File: src/rtl/instr_fetch_pkg.sv
`default_nettype none
// ============================================================================
//  Module   : instr_fetch_pkg
//  Purpose  : Shared processor-front-end types and constants: fetch FSM
//             encoding, PC update selects, default reset PC, data widths.
//  Revision : 1.0  initial release
// ============================================================================
package instr_fetch_pkg;

  // Widths of the instruction word and of the fetch address.
  localparam int unsigned INSTR_W = 32;
  localparam int unsigned ADDR_W  = 32;

  // First fetch address after reset unless the instance overrides it.
  localparam logic [ADDR_W-1:0] DEFAULT_RESET_PC = 32'h0040_0000;

  // Fetch controller states.
  typedef enum logic [1:0] {
    IDLE  = 2'd0,
    FETCH = 2'd1,
    STALL = 2'd2
  } fetch_state_e;

  // How the PC register moves on the next edge.
  typedef enum logic [1:0] {
    PC_HOLD = 2'd0,
    PC_INC  = 2'd1,
    PC_LOAD = 2'd2
  } pc_sel_e;

  // Force an address onto a word boundary by clearing the byte offset.
  function automatic logic [ADDR_W-1:0] word_align(input logic [ADDR_W-1:0] addr);
    return addr & ~32'h0000_0003;
  endfunction

endpackage
`default_nettype wire

File: src/rtl/instr_fetch_if.sv
`default_nettype none
// ============================================================================
//  Module   : instr_fetch_if
//  Purpose  : Instruction-memory bus between the fetch unit (master) and the
//             synchronous-select / combinational-read SRAM (slave).
//  Revision : 1.0  initial release
// ============================================================================
interface instr_fetch_if;
  import instr_fetch_pkg::*;

  logic               mem_cs;
  logic               mem_oe;
  logic               mem_we;
  logic [ADDR_W-1:0]  mem_addr;
  logic [INSTR_W-1:0] mem_din;
  logic [INSTR_W-1:0] mem_dout;

  // Fetch unit side: drives the request, receives read data.
  modport master (
    output mem_cs,
    output mem_oe,
    output mem_we,
    output mem_addr,
    output mem_din,
    input  mem_dout
  );

  // Memory side: receives the request, returns read data.
  modport slave (
    input  mem_cs,
    input  mem_oe,
    input  mem_we,
    input  mem_addr,
    input  mem_din,
    output mem_dout
  );

endinterface
`default_nettype wire

File: src/rtl/instr_fetch_pc_reg.sv
`default_nettype none
// ============================================================================
//  Module   : pc_reg
//  Purpose  : Program counter with hold / +4 / load selection. Loads are
//             word-aligned; the increment wraps modulo 2^32.
//  Revision : 1.0  initial release
// ============================================================================
module pc_reg
  import instr_fetch_pkg::*;
#(
  parameter logic [ADDR_W-1:0] RESET_PC = DEFAULT_RESET_PC
) (
  input  logic              clk,
  input  logic              rst,
  input  pc_sel_e           sel_i,
  input  logic [ADDR_W-1:0] load_addr_i,
  output logic [ADDR_W-1:0] pc_o
);

  logic [ADDR_W-1:0] pc_q;
  logic [ADDR_W-1:0] pc_d;

  // Next PC: hold, advance one word (natural 32-bit wrap), or jump aligned.
  always_comb begin
    pc_d = pc_q;
    case (sel_i)
      PC_INC:  pc_d = pc_q + 32'd4;
      PC_LOAD: pc_d = word_align(load_addr_i);
      default: pc_d = pc_q;
    endcase
  end

  // PC storage; reset returns to the configured boot address.
  always_ff @(posedge clk or posedge rst) begin
    if (rst) begin
      pc_q <= RESET_PC;
    end else begin
      pc_q <= pc_d;
    end
  end

  assign pc_o = pc_q;

endmodule
`default_nettype wire

File: src/rtl/instr_fetch.sv
`default_nettype none
// ============================================================================
//  Module   : instr_fetch
//  Purpose  : Instruction fetch stage. Reads the word at PC from a
//             combinational-read instruction memory, registers it together
//             with its address for decode, and handles stall, back-pressure
//             and redirects (with misaligned-target fault pulse).
//  Revision : 1.0  initial release
// ============================================================================
module instr_fetch
  import instr_fetch_pkg::*;
#(
  parameter logic [ADDR_W-1:0] RESET_PC = DEFAULT_RESET_PC
) (
  input  logic               clk,
  input  logic               rst,
  input  logic               stall_i,
  input  logic               redirect_valid_i,
  input  logic [ADDR_W-1:0]  redirect_target_i,
  input  logic               instr_ready_i,
  instr_fetch_if.master      mem_if,
  output logic [INSTR_W-1:0] instr_o,
  output logic [ADDR_W-1:0]  instr_pc_o,
  output logic               instr_valid_o,
  output logic               fetch_fault_o,
  output logic [31:0]        fetch_count_o
);

  fetch_state_e       state_q;
  logic [INSTR_W-1:0] instr_q;
  logic [ADDR_W-1:0]  instr_pc_q;
  logic               instr_valid_q;
  logic               fetch_fault_q;
  logic [31:0]        fetch_count_q;

  logic [ADDR_W-1:0]  pc;
  pc_sel_e            pc_sel;
  logic               xfer;
  logic               take_redirect;
  logic               take_load;

  // Per-cycle decisions shared by the PC register and the output register.
  // A redirect wins over everything but is meaningless before the first fetch.
  always_comb begin
    xfer          = instr_valid_q & instr_ready_i;
    take_redirect = redirect_valid_i && (state_q != IDLE);
    take_load     = (state_q == FETCH) && !take_redirect && !stall_i &&
                    (!instr_valid_q || instr_ready_i);
    pc_sel        = PC_HOLD;
    if (take_redirect) begin
      pc_sel = PC_LOAD;
    end else if (take_load) begin
      pc_sel = PC_INC;
    end
  end

  pc_reg #(
    .RESET_PC (RESET_PC)
  ) u_pc_reg (
    .clk         (clk),
    .rst         (rst),
    .sel_i       (pc_sel),
    .load_addr_i (redirect_target_i),
    .pc_o        (pc)
  );

  // Fetch FSM and decode-facing output register. A transfer consumes the
  // held word and is counted even when a redirect flushes in the same cycle.
  always_ff @(posedge clk or posedge rst) begin
    if (rst) begin
      state_q       <= IDLE;
      instr_q       <= '0;
      instr_pc_q    <= '0;
      instr_valid_q <= 1'b0;
      fetch_fault_q <= 1'b0;
      fetch_count_q <= '0;
    end else begin
      fetch_fault_q <= 1'b0;
      if (xfer) begin
        fetch_count_q <= fetch_count_q + 32'd1;
        instr_valid_q <= 1'b0;
      end
      case (state_q)
        IDLE: begin
          state_q <= FETCH;
        end
        FETCH: begin
          if (take_redirect) begin
            instr_valid_q <= 1'b0;
            fetch_fault_q <= |redirect_target_i[1:0];
          end else if (stall_i) begin
            state_q <= STALL;
          end else if (take_load) begin
            instr_q       <= mem_if.mem_dout;
            instr_pc_q    <= pc;
            instr_valid_q <= 1'b1;
          end
        end
        STALL: begin
          if (take_redirect) begin
            instr_valid_q <= 1'b0;
            fetch_fault_q <= |redirect_target_i[1:0];
          end else if (!stall_i) begin
            state_q <= FETCH;
          end
        end
        default: begin
          state_q <= IDLE;
        end
      endcase
    end
  end

  // Memory is read-only from here; select/enable only while fetching.
  assign mem_if.mem_cs   = (state_q == FETCH);
  assign mem_if.mem_oe   = (state_q == FETCH);
  assign mem_if.mem_we   = 1'b0;
  assign mem_if.mem_din  = '0;
  assign mem_if.mem_addr = pc;

  assign instr_o       = instr_q;
  assign instr_pc_o    = instr_pc_q;
  assign instr_valid_o = instr_valid_q;
  assign fetch_fault_o = fetch_fault_q;
  assign fetch_count_o = fetch_count_q;

endmodule
`default_nettype wire

File: src/flat_wrapper.sv
// flat-port wrapper written by rule: the top's interface ports become plain ports
module instr_fetch_flat import instr_fetch_pkg::*;
#(
  parameter logic [ADDR_W-1:0] RESET_PC = DEFAULT_RESET_PC
)
  (clk, rst, stall_i, redirect_valid_i, redirect_target_i, instr_ready_i, instr_o, instr_pc_o, instr_valid_o, fetch_fault_o, fetch_count_o, mem_if_mem_cs, mem_if_mem_oe, mem_if_mem_we, mem_if_mem_addr, mem_if_mem_din, mem_if_mem_dout);
  instr_fetch_if mem_if_i ();
  input  logic clk;
  input  logic rst;
  input  logic stall_i;
  input  logic redirect_valid_i;
  input  logic [ADDR_W-1:0] redirect_target_i;
  input  logic instr_ready_i;
  output logic [INSTR_W-1:0] instr_o;
  output logic [ADDR_W-1:0] instr_pc_o;
  output logic instr_valid_o;
  output logic fetch_fault_o;
  output logic [31:0] fetch_count_o;
  output wire logic [$bits(mem_if_i.mem_cs)-1:0] mem_if_mem_cs;
  output wire logic [$bits(mem_if_i.mem_oe)-1:0] mem_if_mem_oe;
  output wire logic [$bits(mem_if_i.mem_we)-1:0] mem_if_mem_we;
  output wire logic [$bits(mem_if_i.mem_addr)-1:0] mem_if_mem_addr;
  output wire logic [$bits(mem_if_i.mem_din)-1:0] mem_if_mem_din;
  input wire logic [$bits(mem_if_i.mem_dout)-1:0] mem_if_mem_dout;
  assign mem_if_mem_cs = mem_if_i.mem_cs;
  assign mem_if_mem_oe = mem_if_i.mem_oe;
  assign mem_if_mem_we = mem_if_i.mem_we;
  assign mem_if_mem_addr = mem_if_i.mem_addr;
  assign mem_if_mem_din = mem_if_i.mem_din;
  assign mem_if_i.mem_dout = mem_if_mem_dout;
  instr_fetch #(.RESET_PC(RESET_PC)) u_core (.clk(clk), .rst(rst), .stall_i(stall_i), .redirect_valid_i(redirect_valid_i), .redirect_target_i(redirect_target_i), .instr_ready_i(instr_ready_i), .mem_if(mem_if_i), .instr_o(instr_o), .instr_pc_o(instr_pc_o), .instr_valid_o(instr_valid_o), .fetch_fault_o(fetch_fault_o), .fetch_count_o(fetch_count_o));
endmodule
File: config.mk
export PLATFORM = asap7
export DESIGN_NAME = instr_fetch_flat
export DESIGN_NICKNAME = d
export VERILOG_FILES = /design/src/rtl/instr_fetch_pkg.sv /design/src/rtl/instr_fetch_if.sv /design/src/rtl/instr_fetch_pc_reg.sv /design/src/rtl/instr_fetch.sv /design/src/flat_wrapper.sv
export SDC_FILE = /design/constraint.sdc
export NUM_CORES = 1
export LEC_CHECK = 0
export BUFFER_PORTS_ARGS = -buffer_cell BUFx4_ASAP7_75t_R
export CAP_MARGIN = 20
export CORE_MARGIN = 1
export CORE_UTILIZATION = 53
export CORNER = WC
export DETAILED_ROUTE_END_ITERATION = 10
export PLACE_DENSITY_LB_ADDON = 0.25
export SETUP_SLACK_MARGIN = 50.0
export SLEW_MARGIN = 15
export SYNTH_ARGS = -nofsm -noshare
export SYNTH_HDL_FRONTEND = slang
export SYNTH_SLANG_ARGS = --single-unit
File: constraint.sdc
# times in ps, capacitances in fF
create_clock -name clk -period 1030 [get_ports clk]
set_input_delay 51.5 -clock clk [delete_from_list [all_inputs] [get_ports clk]]
set_output_delay 51.5 -clock clk [all_outputs]
set_load 2 [all_outputs]
File: asap7_excerpts/config.mk
# From asap7/config.mk (excerpt)
# The design's config.mk overrides what is set with ?=.
export DONT_USE_CELLS          = *x1p*_ASAP7* *xp*_ASAP7*
export DONT_USE_CELLS          += SDF* ICG*
export MIN_ROUTING_LAYER       ?= M2
export MIN_CLK_ROUTING_LAYER   ?= M4
export MAX_ROUTING_LAYER       ?= M7
File: asap7_excerpts/tech.lef
# From asap7/lef/asap7_tech_1x_201209.lef (excerpt)
LAYER M2
  TYPE ROUTING ;
  DIRECTION HORIZONTAL ;
  WIDTH 0.018 ;
  PITCH 0.045 0.036 ;
END M2
LAYER M3
  TYPE ROUTING ;
  DIRECTION VERTICAL ;
  PITCH 0.036 ;
  WIDTH 0.018 ;
END M3
LAYER M4
  TYPE ROUTING ;
  DIRECTION HORIZONTAL ;
  PITCH 0.048 ;
  WIDTH 0.024 ;
END M4
LAYER M5
  TYPE ROUTING ;
  DIRECTION VERTICAL ;
  PITCH 0.048 ;
  WIDTH 0.024 ;
END M5
LAYER M6
  TYPE ROUTING ;
  DIRECTION HORIZONTAL ;
  PITCH 0.064 ;
  WIDTH 0.032 ;
END M6
LAYER M7
  TYPE ROUTING ;
  DIRECTION VERTICAL ;
  PITCH 0.064 ;
  WIDTH 0.032 ;
  TYPE ROUTING ;
  DIRECTION VERTICAL ;
END M7
# From asap7/lef/asap7sc7p5t_28_R_1x_220121a.lef (excerpt)
SITE asap7sc7p5t
  CLASS CORE ;
  SIZE 0.054 BY 0.270 ;
END asap7sc7p5t
File: asap7_excerpts/setRC.tcl
# From asap7/setRC.tcl (excerpt)
# Resistance in kohm and capacitance in fF, per um of wire. Final timing uses extracted values instead.
set_layer_rc -layer M2 -resistance 4.62311E-02 -capacitance 1.84542E-01
set_layer_rc -layer M3 -resistance 3.63251E-02 -capacitance 1.53955E-01
set_layer_rc -layer M4 -resistance 2.03083E-02 -capacitance 1.89434E-01
set_layer_rc -layer M5 -resistance 1.93005E-02 -capacitance 1.71593E-01
set_layer_rc -layer M6 -resistance 1.18619E-02 -capacitance 1.76146E-01
set_layer_rc -layer M7 -resistance 1.25311E-02 -capacitance 1.47030E-01
set_wire_rc -signal -resistance 3.23151E-02 -capacitance 1.73323E-01
set_wire_rc -clock -resistance 5.13971E-02 -capacitance 1.44549E-01
File: asap7_excerpts/cells.lib
/* An excerpt, not the whole library; the values are those that the flow read. It holds, for a
   selection of cell families, the type with the most total area after synthesis of run 1. Some
   cells of the worst setup path after synthesis of run 1 are included. Some of that path's arcs
   have their delay table, with only the index points near the path's slews and loads. Of an arc's
   conditions, only those that set its delay on the path are kept. All files have the units and
   conditions of the first. Everything else is left out. */
/* asap7/lib/NLDM/asap7sc7p5t_AO_RVT_SS_nldm_211120.lib.gz */
library (asap7sc7p5t_AO_RVT_SS_nldm_211120) {
  delay_model : table_lookup;
  capacitive_load_unit (1,ff);
  leakage_power_unit : "1pW";
  time_unit : "1ps";
  voltage_unit : "1V";
  input_threshold_pct_fall : 50;
  input_threshold_pct_rise : 50;
  nom_temperature : 100;
  nom_voltage : 0.63;
  output_threshold_pct_fall : 50;
  output_threshold_pct_rise : 50;
  slew_lower_threshold_pct_fall : 10;
  slew_lower_threshold_pct_rise : 10;
  slew_upper_threshold_pct_fall : 90;
  slew_upper_threshold_pct_rise : 90;
  operating_conditions (PVT_0P63V_100C) {
    process : 1;
    temperature : 100;
    voltage : 0.63;
  }
  lu_table_template (delay_template_7x7_x1) {
    variable_1 : input_net_transition;
    variable_2 : total_output_net_capacitance;
  }
  cell (AO21x1_ASAP7_75t_R) {
    area : 0.08748;
    pin (Y) {
      direction : output;
      function : "(A1 * A2) + (B)";
      max_capacitance : 46.08;
      timing () {
        related_pin : "A2";
        timing_sense : positive_unate;
        timing_type : combinational;
        cell_rise (delay_template_7x7_x1) {
          index_1 ("20, 40, 80");
          index_2 ("0.72, 1.44, 2.88");
          values ( \
            "29.2245, 34.4322, 44.0687", \
            "34.8006, 40.0565, 49.6817", \
            "42.3147, 47.6701, 57.4692" \
          );
        }
      }
    }
    pin (A1) {
      direction : input;
      capacitance : 0.514506;
      rise_capacitance : 0.514506;
      fall_capacitance : 0.50706;
    }
    pin (A2) {
      direction : input;
      capacitance : 0.528252;
      rise_capacitance : 0.528014;
      fall_capacitance : 0.528252;
    }
    pin (B) {
      direction : input;
      capacitance : 0.529141;
      rise_capacitance : 0.525341;
      fall_capacitance : 0.529141;
    }
  }
}
/* asap7/lib/NLDM/asap7sc7p5t_INVBUF_RVT_SS_nldm_220122.lib.gz */
library (asap7sc7p5t_INVBUF_RVT_SS_nldm_211120) {
  lu_table_template (delay_template_7x7_x1) {
    variable_1 : input_net_transition;
    variable_2 : total_output_net_capacitance;
  }
  cell (BUFx2_ASAP7_75t_R) {
    area : 0.0729;
    leakage_power () {
      value : 1885.9;
    }
    pin (Y) {
      direction : output;
      function : "A";
      max_capacitance : 92.16;
    }
    pin (A) {
      direction : input;
      capacitance : 0.5065;
      rise_capacitance : 0.5065;
      fall_capacitance : 0.506375;
    }
  }
  cell (BUFx6f_ASAP7_75t_R) {
    area : 0.1458;
    pin (Y) {
      direction : output;
      function : "A";
      max_capacitance : 184.32;
      timing () {
        related_pin : "A";
        timing_sense : positive_unate;
        timing_type : combinational;
        cell_fall (delay_template_7x7_x1) {
          index_1 ("40, 80");
          index_2 ("2.88, 5.76");
          values ( \
            "35.6888, 39.0962", \
            "45.8207, 49.4843" \
          );
        }
      }
    }
    pin (A) {
      direction : input;
      capacitance : 1.11924;
      rise_capacitance : 1.11924;
      fall_capacitance : 1.11802;
    }
  }
  cell (INVx1_ASAP7_75t_R) {
    area : 0.04374;
    leakage_power () {
      value : 707.158;
    }
    pin (Y) {
      direction : output;
      function : "!A";
      max_capacitance : 46.08;
    }
    pin (A) {
      direction : input;
      capacitance : 0.578766;
      rise_capacitance : 0.578766;
      fall_capacitance : 0.578112;
    }
  }
}
/* asap7/lib/NLDM/asap7sc7p5t_OA_RVT_SS_nldm_211120.lib.gz */
library (asap7sc7p5t_OA_RVT_SS_nldm_211120) {
  cell (OA21x2_ASAP7_75t_R) {
    area : 0.10206;
    leakage_power () {
      value : 2495.68;
    }
    pin (Y) {
      direction : output;
      function : "(A1 * B) + (A2 * B)";
      max_capacitance : 92.16;
    }
    pin (A1) {
      direction : input;
      capacitance : 0.513005;
      rise_capacitance : 0.508331;
      fall_capacitance : 0.513005;
    }
    pin (A2) {
      direction : input;
      capacitance : 0.542924;
      rise_capacitance : 0.542924;
      fall_capacitance : 0.542145;
    }
    pin (B) {
      direction : input;
      capacitance : 0.531608;
      rise_capacitance : 0.531608;
      fall_capacitance : 0.525547;
    }
  }
}
/* asap7/lib/NLDM/asap7sc7p5t_SEQ_RVT_SS_nldm_220123.lib */
library (asap7sc7p5t_SEQ_RVT_SS_nldm_220123) {
  lu_table_template (delay_template_7x7) {
    variable_1 : input_net_transition;
    variable_2 : total_output_net_capacitance;
  }
  cell (DFFASRHQNx1_ASAP7_75t_R) {
    area : 0.37908;
    leakage_power () {
      value : 4004.39;
    }
    pin (QN) {
      direction : output;
      function : "IQN";
      max_capacitance : 46.08;
      timing () {
        related_pin : "CLK";
        timing_sense : non_unate;
        timing_type : rising_edge;
        cell_fall (delay_template_7x7) {
          index_1 ("5, 10");
          index_2 ("1.44, 2.88, 5.76, 11.52");
          values ( \
            "89.6984, 103.894, 124.444, 157.11", \
            "91.5516, 105.75, 126.286, 158.988" \
          );
        }
      }
    }
    pin (CLK) {
      direction : input;
      capacitance : 0.433982;
      rise_capacitance : 0.433982;
      fall_capacitance : 0.433396;
    }
    pin (D) {
      direction : input;
      capacitance : 0.527811;
      rise_capacitance : 0.527811;
      fall_capacitance : 0.521693;
    }
    pin (RESETN) {
      direction : input;
      capacitance : 0.704025;
      rise_capacitance : 0.704025;
      fall_capacitance : 0.701066;
    }
    pin (SETN) {
      direction : input;
      capacitance : 1.02641;
      rise_capacitance : 1.02641;
      fall_capacitance : 1.0259;
    }
    ff (IQN,IQNN) {
      clear : "!SETN";
      clocked_on : "CLK";
      next_state : "!D";
      preset : "!RESETN";
    }
  }
}
/* asap7/lib/NLDM/asap7sc7p5t_SIMPLE_RVT_SS_nldm_211120.lib.gz */
library (asap7sc7p5t_SIMPLE_RVT_SS_nldm_211120) {
  lu_table_template (delay_template_7x7_x1) {
    variable_1 : input_net_transition;
    variable_2 : total_output_net_capacitance;
  }
  cell (OR5x1_ASAP7_75t_R) {
    area : 0.11664;
    pin (Y) {
      direction : output;
      function : "(A) + (B) + (C) + (D) + (E)";
      max_capacitance : 46.08;
      timing () {
        related_pin : "E";
        timing_sense : positive_unate;
        timing_type : combinational;
        cell_fall (delay_template_7x7_x1) {
          index_1 ("20, 40, 80");
          index_2 ("2.88, 5.76, 11.52");
          values ( \
            "91.9709, 110.042, 140.961", \
            "95.0801, 113.129, 144.065", \
            "100.183, 118.266, 149.24" \
          );
        }
      }
    }
    pin (A) {
      direction : input;
      capacitance : 0.483058;
      rise_capacitance : 0.483058;
      fall_capacitance : 0.480976;
    }
    pin (B) {
      direction : input;
      capacitance : 0.434739;
      rise_capacitance : 0.428503;
      fall_capacitance : 0.434739;
    }
    pin (C) {
      direction : input;
      capacitance : 0.433194;
      rise_capacitance : 0.425076;
      fall_capacitance : 0.433194;
    }
    pin (D) {
      direction : input;
      capacitance : 0.434474;
      rise_capacitance : 0.424912;
      fall_capacitance : 0.434474;
    }
    pin (E) {
      direction : input;
      capacitance : 0.47167;
      rise_capacitance : 0.461119;
      fall_capacitance : 0.47167;
    }
  }
  cell (XNOR2x1_ASAP7_75t_R) {
    area : 0.17496;
    pin (Y) {
      direction : output;
      function : "(A * B) + (!A * !B)";
      max_capacitance : 46.08;
      timing () {
        related_pin : "B";
        timing_sense : negative_unate;
        timing_type : combinational;
        when : "!A";
        cell_rise (delay_template_7x7_x1) {
          index_1 ("10, 20, 40");
          index_2 ("0.72, 1.44");
          values ( \
            "16.0648, 20.7886", \
            "18.6137, 23.3377", \
            "22.6811, 28.1263" \
          );
        }
      }
    }
    pin (A) {
      direction : input;
      capacitance : 1.3931;
      rise_capacitance : 1.38115;
      fall_capacitance : 1.3931;
    }
    pin (B) {
      direction : input;
      capacitance : 1.40192;
      rise_capacitance : 1.39616;
      fall_capacitance : 1.40192;
    }
  }
  cell (XNOR2x2_ASAP7_75t_R) {
    area : 0.16038;
    leakage_power () {
      value : 3279.96;
    }
    pin (Y) {
      direction : output;
      function : "(A * B) + (!A * !B)";
      max_capacitance : 92.16;
    }
    pin (A) {
      direction : input;
      capacitance : 0.902191;
      rise_capacitance : 0.901377;
      fall_capacitance : 0.902191;
    }
    pin (B) {
      direction : input;
      capacitance : 0.858791;
      rise_capacitance : 0.858791;
      fall_capacitance : 0.773648;
    }
  }
}
**Cells and area after synthesis of run 1, for the excerpt's cell types**

Cells by type:

| library cell | count | area (µm²) |
|---|---|---|
| DFFASRHQNx1 | 128 | 48.522 |
| XNOR2x2 | 42 | 6.736 |
| OA21x2 | 65 | 6.634 |
| INVx1 | 131 | 5.730 |
| BUFx2 | 65 | 4.738 |
| AO21x1 | 30 | 2.624 |
| XNOR2x1 | 10 | 1.750 |
| OR5x1 | 12 | 1.400 |
| BUFx6f | 1 | 0.146 |
| other types (19) | 210 | 19.698 |
| all cells | 694 | 97.978 |

**Cell delays on the worst setup path before layout of run 1**

No wires, ideal clock.

- Kind: flip-flop to flip-flop
- Clock arrival at the launching flip-flop: 0.0 ps

Arc by arc:

| library cell | pins | transitions | input transition (ps) | fanout | output load (fF) | cell delay (ps) |
|---|---|---|---|---|---|---|
| DFFASRHQNx1 | CLK -> QN | rise -> fall | 0.0 | 5 | 3.28 | 104.9 |
| OR5x1 | C -> Y | fall -> fall | 63.8 | 6 | 3.54 | 99.8 |
| OR5x1 | E -> Y | fall -> fall | 55.4 | 5 | 3.15 | 98.8 |
| BUFx6f | A -> Y | fall -> fall | 51.6 | 10 | 5.37 | 41.6 |
| OR4x1 | B -> Y | fall -> fall | 17.7 | 1 | 1.40 | 61.8 |
| XNOR2x1 | B -> Y | fall -> rise | 29.7 | 1 | 0.53 | 19.2 |
| AO21x1 | A2 -> Y | rise -> rise | 28.0 | 1 | 0.53 | 30.1 |

- Data arrival time: 456.2 ps
- Required time: 995.3 ps
- Path slack: 539.1 ps

==> results of run 1 <==
[timing repair]
item,in CTS,in global routing
endpoints found under the hold margin,89,1
gates resized for setup,0,0
hold buffers,76,1
setup endpoints to repair,0,0
[report_power, final]
part           internal (mW)  leakage, nW  switching (mW)  total [mW]
Clock                 0.0724          104          0.0481       0.121
Sequential             0.177          324          0.0325       0.210
Combinational          0.147          896           0.114       0.261
[state kept, by name, summed over array words and instances, names as in the netlist]
name / cells
u_core.instr_o: 32
u_core.instr_pc_o: 30
u_core.u_pc_reg.pc_o: 30
u_core.instr_valid_o: 1
u_core.fetch_count_o: 32
u_core.state_q: 2
u_core.fetch_fault_o: 1
[placed cells by master (no fill, tap or decap)]
cell / n
BUFx5: 2
BUFx2: 81
OA21x2: 65
OR3x1: 35
TIEHIx1: 128
OAI21x1: 7
BUFx4: 197
AOI21x1: 1
XNOR2x1: 10
AO221x1: 4
OR5x1: 12
OA211x2: 3
BUFx8: 1
INVx6: 1
OAI22x1: 1
NOR3x1: 2
NAND2x1: 31
OR2x2: 42
AO21x1: 30
NOR2x1: 13
INVx5: 1
BUFx10: 20
AND2x2: 21
OR4x1: 33
AND3x1: 10
TIELOx1: 37
INVx4: 6
DFFASRHQNx1: 128
AO22x1: 1
AO32x1: 2
INVx1: 130
INVx3: 3
XNOR2x2: 42
XOR2x2: 1
[per-layer routing]
layer,up-vias,wire [um]
M7,-,0
M6,0,0
M5,0,120
M4,133,247
M3,539,975
M2,3931,795
M1,2778,-
[worst min-delay path by stage]
stage | to | slack (ps) | depth (start not counted)
floorplan | u_core.u_pc_reg.pc_o[11]$_DFFE_PP0P_ | 62 | 1
global placement | u_core.u_pc_reg.pc_o[11]$_DFFE_PP0P_ | 100 | 2
detailed placement | u_core.u_pc_reg.pc_o[4]$_DFFE_PP0P_ | 100 | 2
CTS | u_core.state_q[0]$_DFFE_PP0P_ | 5 | 4
global route | u_core.state_q[0]$_DFFE_PP0P_ | 2 | 4
finish | u_core.state_q[0]$_DFFE_PP0P_ | 8 | 4
[critical path, cell delays in order, from the launching register on]
cell and delay (ps):
DFFASRHQNx1 115, OR5x1 108, OR5x1 104, BUFx2 77, OR5x1 82, XNOR2x2 46
AO21x1 26
[area by class of cell]
type | instances | area, um^2 | area share (%)
Clock buffer | 22 | 4.36 | 3.24
Clock inverter | 10 | 0.875 | 0.651
Inverter | 131 | 5.77 | 4.29
Multi-Input combinational cell | 366 | 38.7 | 28.8
Sequential cell | 128 | 48.5 | 36.1
Tap cell | 100 | 2.92 | 2.17
Tie cell | 165 | 7.22 | 5.37
Timing Repair Buffer | 279 | 26.1 | 19.4
[cell families (layout without fill, tap and decap cells)]
kind of cell	after synthesis	in the layout	synth area share [%]
other	2	165	0.0893
XOR/XNOR	53	53	8.82
buffers and inverters	198	442	10.9
AND/OR/NAND/NOR	199	199	18.8
flip-flops	128	128	49.5
AO/OA/AOI/OAI	114	114	11.9
==> impl_metrics.py, run 1 <==
metrics = {
    "final_layout": {
        "fin_area_um2": 134,
        "nNetsFinal": 1157,
        "n_fill_cell": 928,
        "final_cells": 1201,
        "syn_to_final_growth_pct": 37.2,
        "num_antenna_cells": 0,
        "postLayoutCoreUtil_pct": 73.5,
        "drive_above_1_share_pct": 44.1,
    },
    "floorplan": {
        "ioPinCount": 234,
        "row_count": 50,
        "initial_core_util_pct": 53.5,
        "die_h_um": 15.6,
        "coreArea_um2": 183,
        "die_area_um2": 243,
        "dieWidth_um": 15.6,
    },
    "logic_synthesis": {
        "yosys_warnings": 1,
        "synth_cell_types": 28,
        "synth_top_area_cell": "DFFASRHQNx1",
        "ys_seq_area_share_pct": 49.5,
        "synthTopCellsByArea": "DFFASRHQNx1 (50%), XNOR2x2 (6.9%), OA21x2 (6.8%)",
        "yosysMostFrequentCell": "INVx1",
        "synth_top_area_share_pct": 49.5,
        "async_reset_ff_share_pct": 100,
        "syn_area_um2": 98.0,
        "synthTopCellsByCount": "INVx1 (131), DFFASRHQNx1 (128), BUFx2 (65), OA21x2 (65)",
        "syn_inst": 694,
        "synthFlopType": "DFFASRHQNx1",
        "avgSynthCellArea_um2": 0.141,
        "yosys_register_bits": 128,
    },
    "setup_path": {
        "path_class": "register to register",
        "critPathLaunchType": "register",
        "r2r_cells": 6,
        "cp_max_fo": 18,
        "cp.required_ps": 1120,
        "crit_path_end_kind": "register",
        "crit_start": "u_core.u_pc_reg.pc_o[4]$_DFFE_PP0P_",
        "r2r-start": "u_core.u_pc_reg.pc_o[4]$_DFFE_PP0P_",
        "critical_path.endpoint": "u_core.u_pc_reg.pc_o[21]$_DFFE_PP0P_",
        "critPathArrivalTime_ps": 684,
        "rr_endpoint": "u_core.u_pc_reg.pc_o[21]$_DFFE_PP0P_",
        "r2r_setup_slack_ps": 435,
    },
    "timing": {
        "grt_setup_unrepaired": "false",
        "timing.final.ws_setup_ps": 435,
        "finalHoldViolations": 0,
        "hold_slack_ps": 8.36,
        "max_freq_ghz": 1.68,
        "final.setup.tns_ps": 0,
        "relSlewSlack_pct": 23.3,
        "tightest_slew_ps": 246,
        "finalCriticalPeriod_ps": 595,
        "clock_skew_ps": 7.89,
        "setup_violations": 0,
        "period_share_pct": 57.7,
        "drv_slew": 0,
    },
    "hold_path": {
        "hp-start": "stall_i",
        "hold_class": "input pin to register",
    },
    "global_routing": {
        "grtUsagem3_pct": 20.1,
        "grt_overflow": 0,
        "gr-max-usage-layer": "M2",
        "grt_max_degree": 68,
        "m2_usage_pct": 25.6,
        "grt_pass1_vias": 6829,
        "track_usage_pct": 10.8,
        "grt_pass1_wl_um": 3390,
        "grtUsagem4_pct": 3.67,
    },
    "placed_design": {
        "post-dp-hpwl_um": 1550,
        "place_area_um2": 124,
        "portBuffers": 196,
        "finalWeightedCongestion": 0.579,
        "dp_slack_ps": 441,
        "dp.cells": 1092,
    },
    "cts": {
        "cts_tree": "built",
        "clockBufferDepth": 2,
        "clk_pin_slew_ps": 23,
        "cts_setup_buffers": 0,
        "cts_root_buf": "BUFx4",
        "h-tree-depth": 4,
        "clk_latency_ps": 122,
        "cts_buffers": 17,
        "cts.sinks": 128,
    },
    "power": {
        "vdd_ir_drop_max_mv": 1.59,
        "pwr_density_cell_nw_per_um2": 4400,
        "leakagePower_nw": 1320,
        "design_power_total_mw": 0.592,
    },
    "drt": {
        "drtPass1Iterations": 4,
        "viasPerCell": 6.15,
        "vias": 7381,
        "antenna_left": 0,
        "drtIter0Drc": 94,
        "drt-wirelength-per-cell_um": 1.78,
        "drt_wl_total_um": 2140,
        "drc": 0,
    },
    "flow_run": {
        "drv_cap": 0,
    },
    "run_status": {
        "outcome": "finished, final reports clean",
    },
}
No activity file was read; power rests on OpenSTA's default activity.
==> run 2: changes to the inputs <==
--- a/config.mk
+++ b/config.mk
@@ -8,7 +8,7 @@
 export BUFFER_PORTS_ARGS = -buffer_cell BUFx4_ASAP7_75t_R
 export CAP_MARGIN = 20
 export CORE_MARGIN = 1
-export CORE_UTILIZATION = 53
+export CORE_UTILIZATION = 48
 export CORNER = WC
 export DETAILED_ROUTE_END_ITERATION = 10
 export PLACE_DENSITY_LB_ADDON = 0.25
==> constraint.sdc (replaced) <==
# times in ps, capacitances in fF
create_clock -name clk -period 511 [get_ports clk]
set_input_delay 25.55 -clock clk [delete_from_list [all_inputs] [get_ports clk]]
set_output_delay 25.55 -clock clk [all_outputs]
set_load 2 [all_outputs]
==> run 2 against run 1 <==
Non-clock buffer count is 120 higher. Largest power group unchanged. Largest cell class unchanged. Setup slack worse by 410 ps. Worst hold slack lost 0.36 ps. First-iteration DRC count up 99%. Clock skew increased by 0.48 ps. Sequential power up 97%.
==> impl_metrics.py, run 2 (synthesized netlist as in run 1, its figures left out) <==
metrics = {
    "cts": {
        "clockBufferDepth": 2,
        "clk_pin_slew_ps": 22,
        "clk_latency_ps": 122,
        "h-tree-depth": 4,
        "cts_tree": "built",
        "cts_buffers": 17,
        "cts_root_buf": "BUFx4",
        "cts.sinks": 128,
    },
    "global_routing": {
        "grt_pass1_vias": 7460,
        "grt_max_degree": 81,
        "grt_overflow": 0,
        "grt_pass1_wl_um": 3690,
        "track_usage_pct": 10.8,
    },
    "timing": {
        "timing.final.ws_setup_ps": 26.4,
        "period_share_pct": 94.8,
        "drv_slew": 0,
        "tightest_slew_ps": 163,
        "max_freq_ghz": 2.06,
        "grt_setup_unrepaired": "true",
        "finalHoldViolations": 0,
        "setup_violations": 0,
        "final.setup.tns_ps": 0,
        "clock_skew_ps": 8.38,
        "relSlewSlack_pct": 49.0,
        "finalCriticalPeriod_ps": 485,
    },
    "power": {
        "leakagePower_nw": 1480,
        "internal_power_mw": 0.826,
        "switchingPower_mw": 0.398,
        "pwr_density_cell_nw_per_um2": 8490,
        "switching_share_pct": 32.5,
        "vdd_ir_drop_max_mv": 3.07,
        "p_comb_share_pct": 46.0,
        "clockPowerShare_pct": 20.2,
        "seq_power_share_pct": 33.8,
    },
    "placed_design": {
        "dp_slack_ps": 26.7,
        "post-dp-hpwl_um": 1650,
        "dp.cells": 1119,
        "portBuffers": 196,
        "finalWeightedCongestion": 0.598,
    },
    "floorplan": {
        "ioPinCount": 234,
        "die_h_um": 16.3,
        "row_count": 52,
        "coreArea_um2": 200,
        "die_area_um2": 265,
        "dieWidth_um": 16.3,
        "initial_core_util_pct": 49.0,
    },
    "flow_run": {
        "drv_cap": 0,
    },
    "setup_path": {
        "r2r_cells": 6,
        "path_class": "register to register",
        "r2r-start": "u_core.u_pc_reg.pc_o[2]$_DFFE_PP0P_",
        "critPathLaunchType": "register",
        "cp.required_ps": 599,
        "cp_max_fo": 15,
        "critPathArrivalTime_ps": 573,
        "rr_endpoint": "u_core.u_pc_reg.pc_o[13]$_DFFE_PP0P_",
        "r2r_setup_slack_ps": 26,
        "crit_path_end_kind": "register",
    },
    "final_layout": {
        "syn_to_final_growth_pct": 47.2,
        "layout_common_cells": "BUFx4 (198), BUFx2 (193), INVx1 (130), DFFASRHQNx1 (128), TIEHIx1 (128)",
        "final_common_cell": "BUFx4",
        "nNetsFinal": 1277,
        "postLayoutCoreUtil_pct": 72.0,
        "num_antenna_cells": 0,
        "drive_above_1_share_pct": 49.8,
        "final_cells": 1325,
    },
    "drt": {
        "viasPerCell": 6.03,
        "drt_wl_total_um": 2340,
        "drtIter0Drc": 187,
        "drt-wirelength-per-cell_um": 1.77,
        "antenna_left": 0,
        "drtPass1Iterations": 4,
        "drc": 0,
        "vias": 7991,
    },
    "hold_path": {
        "hold_depth": 5,
        "min_to": "u_core.instr_valid_o$_DFF_PP0_",
        "hold_class": "input pin to register",
        "hp-start": "instr_ready_i",
    },
    "run_status": {
        "outcome": "finished, final reports clean",
    },
}
==> run 2: cell count changes in the layout (fill, tap and decap cells not counted), moves of 2 or more <==
cell and change:
INVx4 -4, BUFx16f +2, BUFx3 +6, BUFx2 +112, BUFx6f +3
==> run 2: power groups by stage <==
stage / sequential [mW] / combinational, mW / clock (mW)
2_1_floorplan: 0.415 / 0.333 / 0
3_3_place_gp: 0.417 / 0.535 / 0
3_5_place_dp: 0.419 / 0.538 / 0
4_1_cts: 0.414 / 0.560 / 0.250
5_1_grt: 0.419 / 0.591 / 0.258
6_report: 0.414 / 0.564 / 0.247
==> run 2: area by class of cell <==
cell class / instances / area [um^2]
fillers: 1023 / 55.9
flip-flops and latches: 128 / 48.5
multi-input cells: 366 / 38.7
repair buffers: 399 / 35.7
tie cells: 165 / 7.22
inverters: 131 / 5.79
clock buffers: 26 / 4.78
well taps: 104 / 3.03
clock inverters: 6 / 0.496
==> run 2: what timing repair did <==
action                                  CTS  global route
hold buffers                            143             2
pin swaps                                 5            14
setup buffers                             9            18
endpoints found under the setup margin   19            54
resized for setup                         2             3
cloned                                    0             0
hold endpoints to repair                144            26
==> run 2: worst max-delay path by stage <==
stage / startpoint / end / slack [ps] / depth (start not counted)
CTS: u_core.u_pc_reg.pc_o[4]$_DFFE_PP0P_ / u_core.u_pc_reg.pc_o[13]$_DFFE_PP0P_ / 32 / 6
detailed placement: u_core.u_pc_reg.pc_o[5]$_DFFE_PP0P_ / u_core.u_pc_reg.pc_o[13]$_DFFE_PP0P_ / 27 / 6
finish: u_core.u_pc_reg.pc_o[2]$_DFFE_PP0P_ / u_core.u_pc_reg.pc_o[13]$_DFFE_PP0P_ / 26 / 6
floorplan: u_core.u_pc_reg.pc_o[4]$_DFFE_PP0P_ / u_core.u_pc_reg.pc_o[27]$_DFFE_PP0P_ / 24 / 6
global placement: u_core.u_pc_reg.pc_o[5]$_DFFE_PP0P_ / u_core.u_pc_reg.pc_o[13]$_DFFE_PP0P_ / 33 / 6
global route: u_core.u_pc_reg.pc_o[2]$_DFFE_PP0P_ / u_core.u_pc_reg.pc_o[13]$_DFFE_PP0P_ / 22 / 6
==> run 2: routing by layer <==
layer / global-route usage (%) / wire (um)
M2: 24.9 / 862
M3: 20.9 / 1110
M4: 3.36 / 253
M5: 3.69 / 111
M6: 0 / 0
M7: 0 / 0
==> run 2: metrics by stage <==
step                hold WS [ps]  power, mW  instance area [um^2]
floorplan                   36.1      0.748                   105
global placement            73.7      0.953                   126
detailed placement          74.4      0.957                   126
CTS                        0.196       1.22                   142
global route                4.37       1.27                   144
finish                      8.00       1.23                   144
==> run 2: critical path, cell delays in order (launching register included) <==
cell	delay (ps)
DFFASRHQNx1	94
OR5x1	89
OR5x1	90
BUFx6f	44
OR4x1	62
XNOR2x2	45
AO21x1	27
==> run 3: changes to the inputs <==
--- a/config.mk
+++ b/config.mk
@@ -11,7 +11,7 @@
 export CORE_UTILIZATION = 48
 export CORNER = WC
 export DETAILED_ROUTE_END_ITERATION = 10
-export PLACE_DENSITY_LB_ADDON = 0.25
+export PLACE_DENSITY = 0.87
 export SETUP_SLACK_MARGIN = 50.0
 export SLEW_MARGIN = 15
 export SYNTH_ARGS = -nofsm -noshare
==> run 3 against run 2 <==
Critical path depth down 1. Sequential power barely moved. Die area unchanged. Largest cell class unchanged. Largest power group unchanged.
==> impl_metrics.py, run 3 (synthesized netlist as in run 1, its figures left out) <==
metrics = {
    "placed_design": {
        "portBuffers": 196,
        "dp_slack_ps": 7.53,
        "post-dp-hpwl_um": 1750,
        "finalWeightedCongestion": 0.571,
    },
    "timing": {
        "finalCriticalPeriod_ps": 473,
        "timing.final.ws_setup_ps": 38.4,
        "final.setup.tns_ps": 0,
        "relSlewSlack_pct": 23.3,
        "grt_setup_unrepaired": "true",
        "clock_skew_ps": 8.74,
        "tightest_slew_ps": 245,
        "period_share_pct": 92.5,
        "finalHoldViolations": 0,
        "drv_slew": 0,
        "setup_violations": 0,
        "max_freq_ghz": 2.12,
    },
    "cts": {
        "cts_root_buf": "BUFx4",
        "cts_tree": "built",
        "cts_buffers": 17,
        "clk_latency_ps": 123,
        "cts.sinks": 128,
        "clk_pin_slew_ps": 22,
        "clockBufferDepth": 2,
        "h-tree-depth": 4,
    },
    "hold_path": {
        "hold_class": "input pin to register",
        "hold_depth": 4,
        "min_to": "u_core.u_pc_reg.pc_o[4]$_DFFE_PP0P_",
        "hp-start": "redirect_target_i[4]",
    },
    "drt": {
        "drc": 0,
        "vias": 8488,
        "drt_wl_total_um": 2600,
        "drt-wirelength-per-cell_um": 1.96,
        "viasPerCell": 6.41,
        "drtIter0Drc": 215,
        "drtPass1Iterations": 4,
        "antenna_left": 0,
    },
    "floorplan": {
        "row_count": 52,
        "die_area_um2": 265,
        "coreArea_um2": 200,
        "initial_core_util_pct": 49.0,
        "dieWidth_um": 16.3,
        "ioPinCount": 234,
        "die_h_um": 16.3,
    },
    "setup_path": {
        "rr_endpoint": "u_core.u_pc_reg.pc_o[21]$_DFFE_PP0P_",
        "cp.required_ps": 599,
        "cp_max_fo": 6,
        "r2r_setup_slack_ps": 38,
        "path_class": "register to register",
        "critPathArrivalTime_ps": 561,
        "critPathLaunchType": "register",
        "r2r_cells": 5,
        "r2r-start": "u_core.u_pc_reg.pc_o[2]$_DFFE_PP0P_",
        "crit_path_end_kind": "register",
    },
    "global_routing": {
        "grtUsagem3_pct": 24.9,
        "grt_overflow": 0,
        "m2_usage_pct": 24.5,
        "track_usage_pct": 11.7,
        "grtUsagem4_pct": 3.99,
        "grt_max_degree": 80,
        "grt_pass1_wl_um": 3960,
        "gr-max-usage-layer": "M3",
        "grt_pass1_vias": 7903,
    },
    "final_layout": {
        "drive_above_1_share_pct": 49.6,
        "syn_to_final_growth_pct": 46.5,
        "layout_common_cells": "BUFx4 (197), BUFx2 (196), INVx1 (130), DFFASRHQNx1 (128), TIEHIx1 (128)",
        "nNetsFinal": 1279,
        "n_fill_cell": 857,
        "num_antenna_cells": 0,
        "final_common_cell": "BUFx4",
    },
    "run_status": {
        "outcome": "finished, final reports clean",
    },
    "flow_run": {
        "drv_cap": 0,
    },
    "power": {
        "vdd_ir_drop_max_mv": 2.86,
        "pwr_density_cell_nw_per_um2": 8550,
        "leakagePower_nw": 1460,
    },
}
-- run 3: changes by cell type in the layout (fill, tap and decap cells not counted), sizes merged --
cell / before / now
BUF: 425 / 426
INV: 137 / 135
OR5: 12 / 13
-- run 3: final cells by class --
| cell class | instances | area, um^2 | area share, % |
|---|---|---|---|
| Sequential cell | 128 | 48.5 | 33.8 |
| Multi-Input combinational cell | 367 | 38.8 | 27.0 |
| Timing Repair Buffer | 400 | 35.3 | 24.6 |
| Tie cell | 165 | 7.22 | 5.03 |
| Inverter | 131 | 5.79 | 4.03 |
| Clock buffer | 26 | 4.64 | 3.23 |
| Tap cell | 104 | 3.03 | 2.11 |
| Clock inverter | 4 | 0.306 | 0.213 |
-- run 3: metal layers --
| metal | vias up | wire (um) |
|---|---|---|
| M7 | - | 0 |
| M6 | 0 | 0 |
| M5 | 0 | 121 |
| M4 | 161 | 335 |
| M3 | 794 | 1340 |
| M2 | 4507 | 799 |
| M1 | 3026 | - |
-- run 3: worst max path at each step --
stage	start	endpoint	slack, ps	cells after the start
2_1_floorplan	u_core.u_pc_reg.pc_o[4]$_DFFE_PP0P_	u_core.u_pc_reg.pc_o[27]$_DFFE_PP0P_	24	6
3_3_place_gp	u_core.u_pc_reg.pc_o[4]$_DFFE_PP0P_	u_core.u_pc_reg.pc_o[22]$_DFFE_PP1P_	14	6
3_5_place_dp	u_core.u_pc_reg.pc_o[4]$_DFFE_PP0P_	u_core.u_pc_reg.pc_o[22]$_DFFE_PP1P_	8	6
4_1_cts	u_core.u_pc_reg.pc_o[2]$_DFFE_PP0P_	u_core.u_pc_reg.pc_o[21]$_DFFE_PP0P_	43	5
5_1_grt	u_core.u_pc_reg.pc_o[2]$_DFFE_PP0P_	u_core.u_pc_reg.pc_o[21]$_DFFE_PP0P_	32	5
6_report	u_core.u_pc_reg.pc_o[2]$_DFFE_PP0P_	u_core.u_pc_reg.pc_o[21]$_DFFE_PP0P_	38	5
-- run 3: metrics by stage --
stage	total power [mW]	hold WS (ps)	utilization [%]	instance area, um^2	cells
after floorplan	0.748	36.1	-	105	857
after CTS	1.22	1.26	71.2	142	1310
final	1.23	6.28	71.7	144	1325
after global routing	1.26	0.131	71.7	144	1325
after detailed placement	0.961	74.2	62.9	126	1123
after global placement	0.954	74.0	62.9	126	1123
-- run 3: critical path: stages (launching register included) --
cell and delay [ps]:
DFFASRHQNx1 92, OR5x1 92, OR5x2 103, OR5x1 78
XNOR2x2 46, AO21x1 27
-- run 3: power by group --
group	switching, mW	leakage (nW)	total (mW)	internal [mW]
Sequential	0.0569	324	0.414	0.357
Clock	0.0898	96.8	0.235	0.145
Combinational	0.258	1040	0.578	0.319
-- run 3: timing repair --
action	in CTS	in global routing
gates resized for setup	5	1
gates cloned	1	0
endpoints found under the setup margin	25	18
setup buffers	13	15
hold endpoints to repair	144	0
pin swaps	12	15
hold buffers	143	0
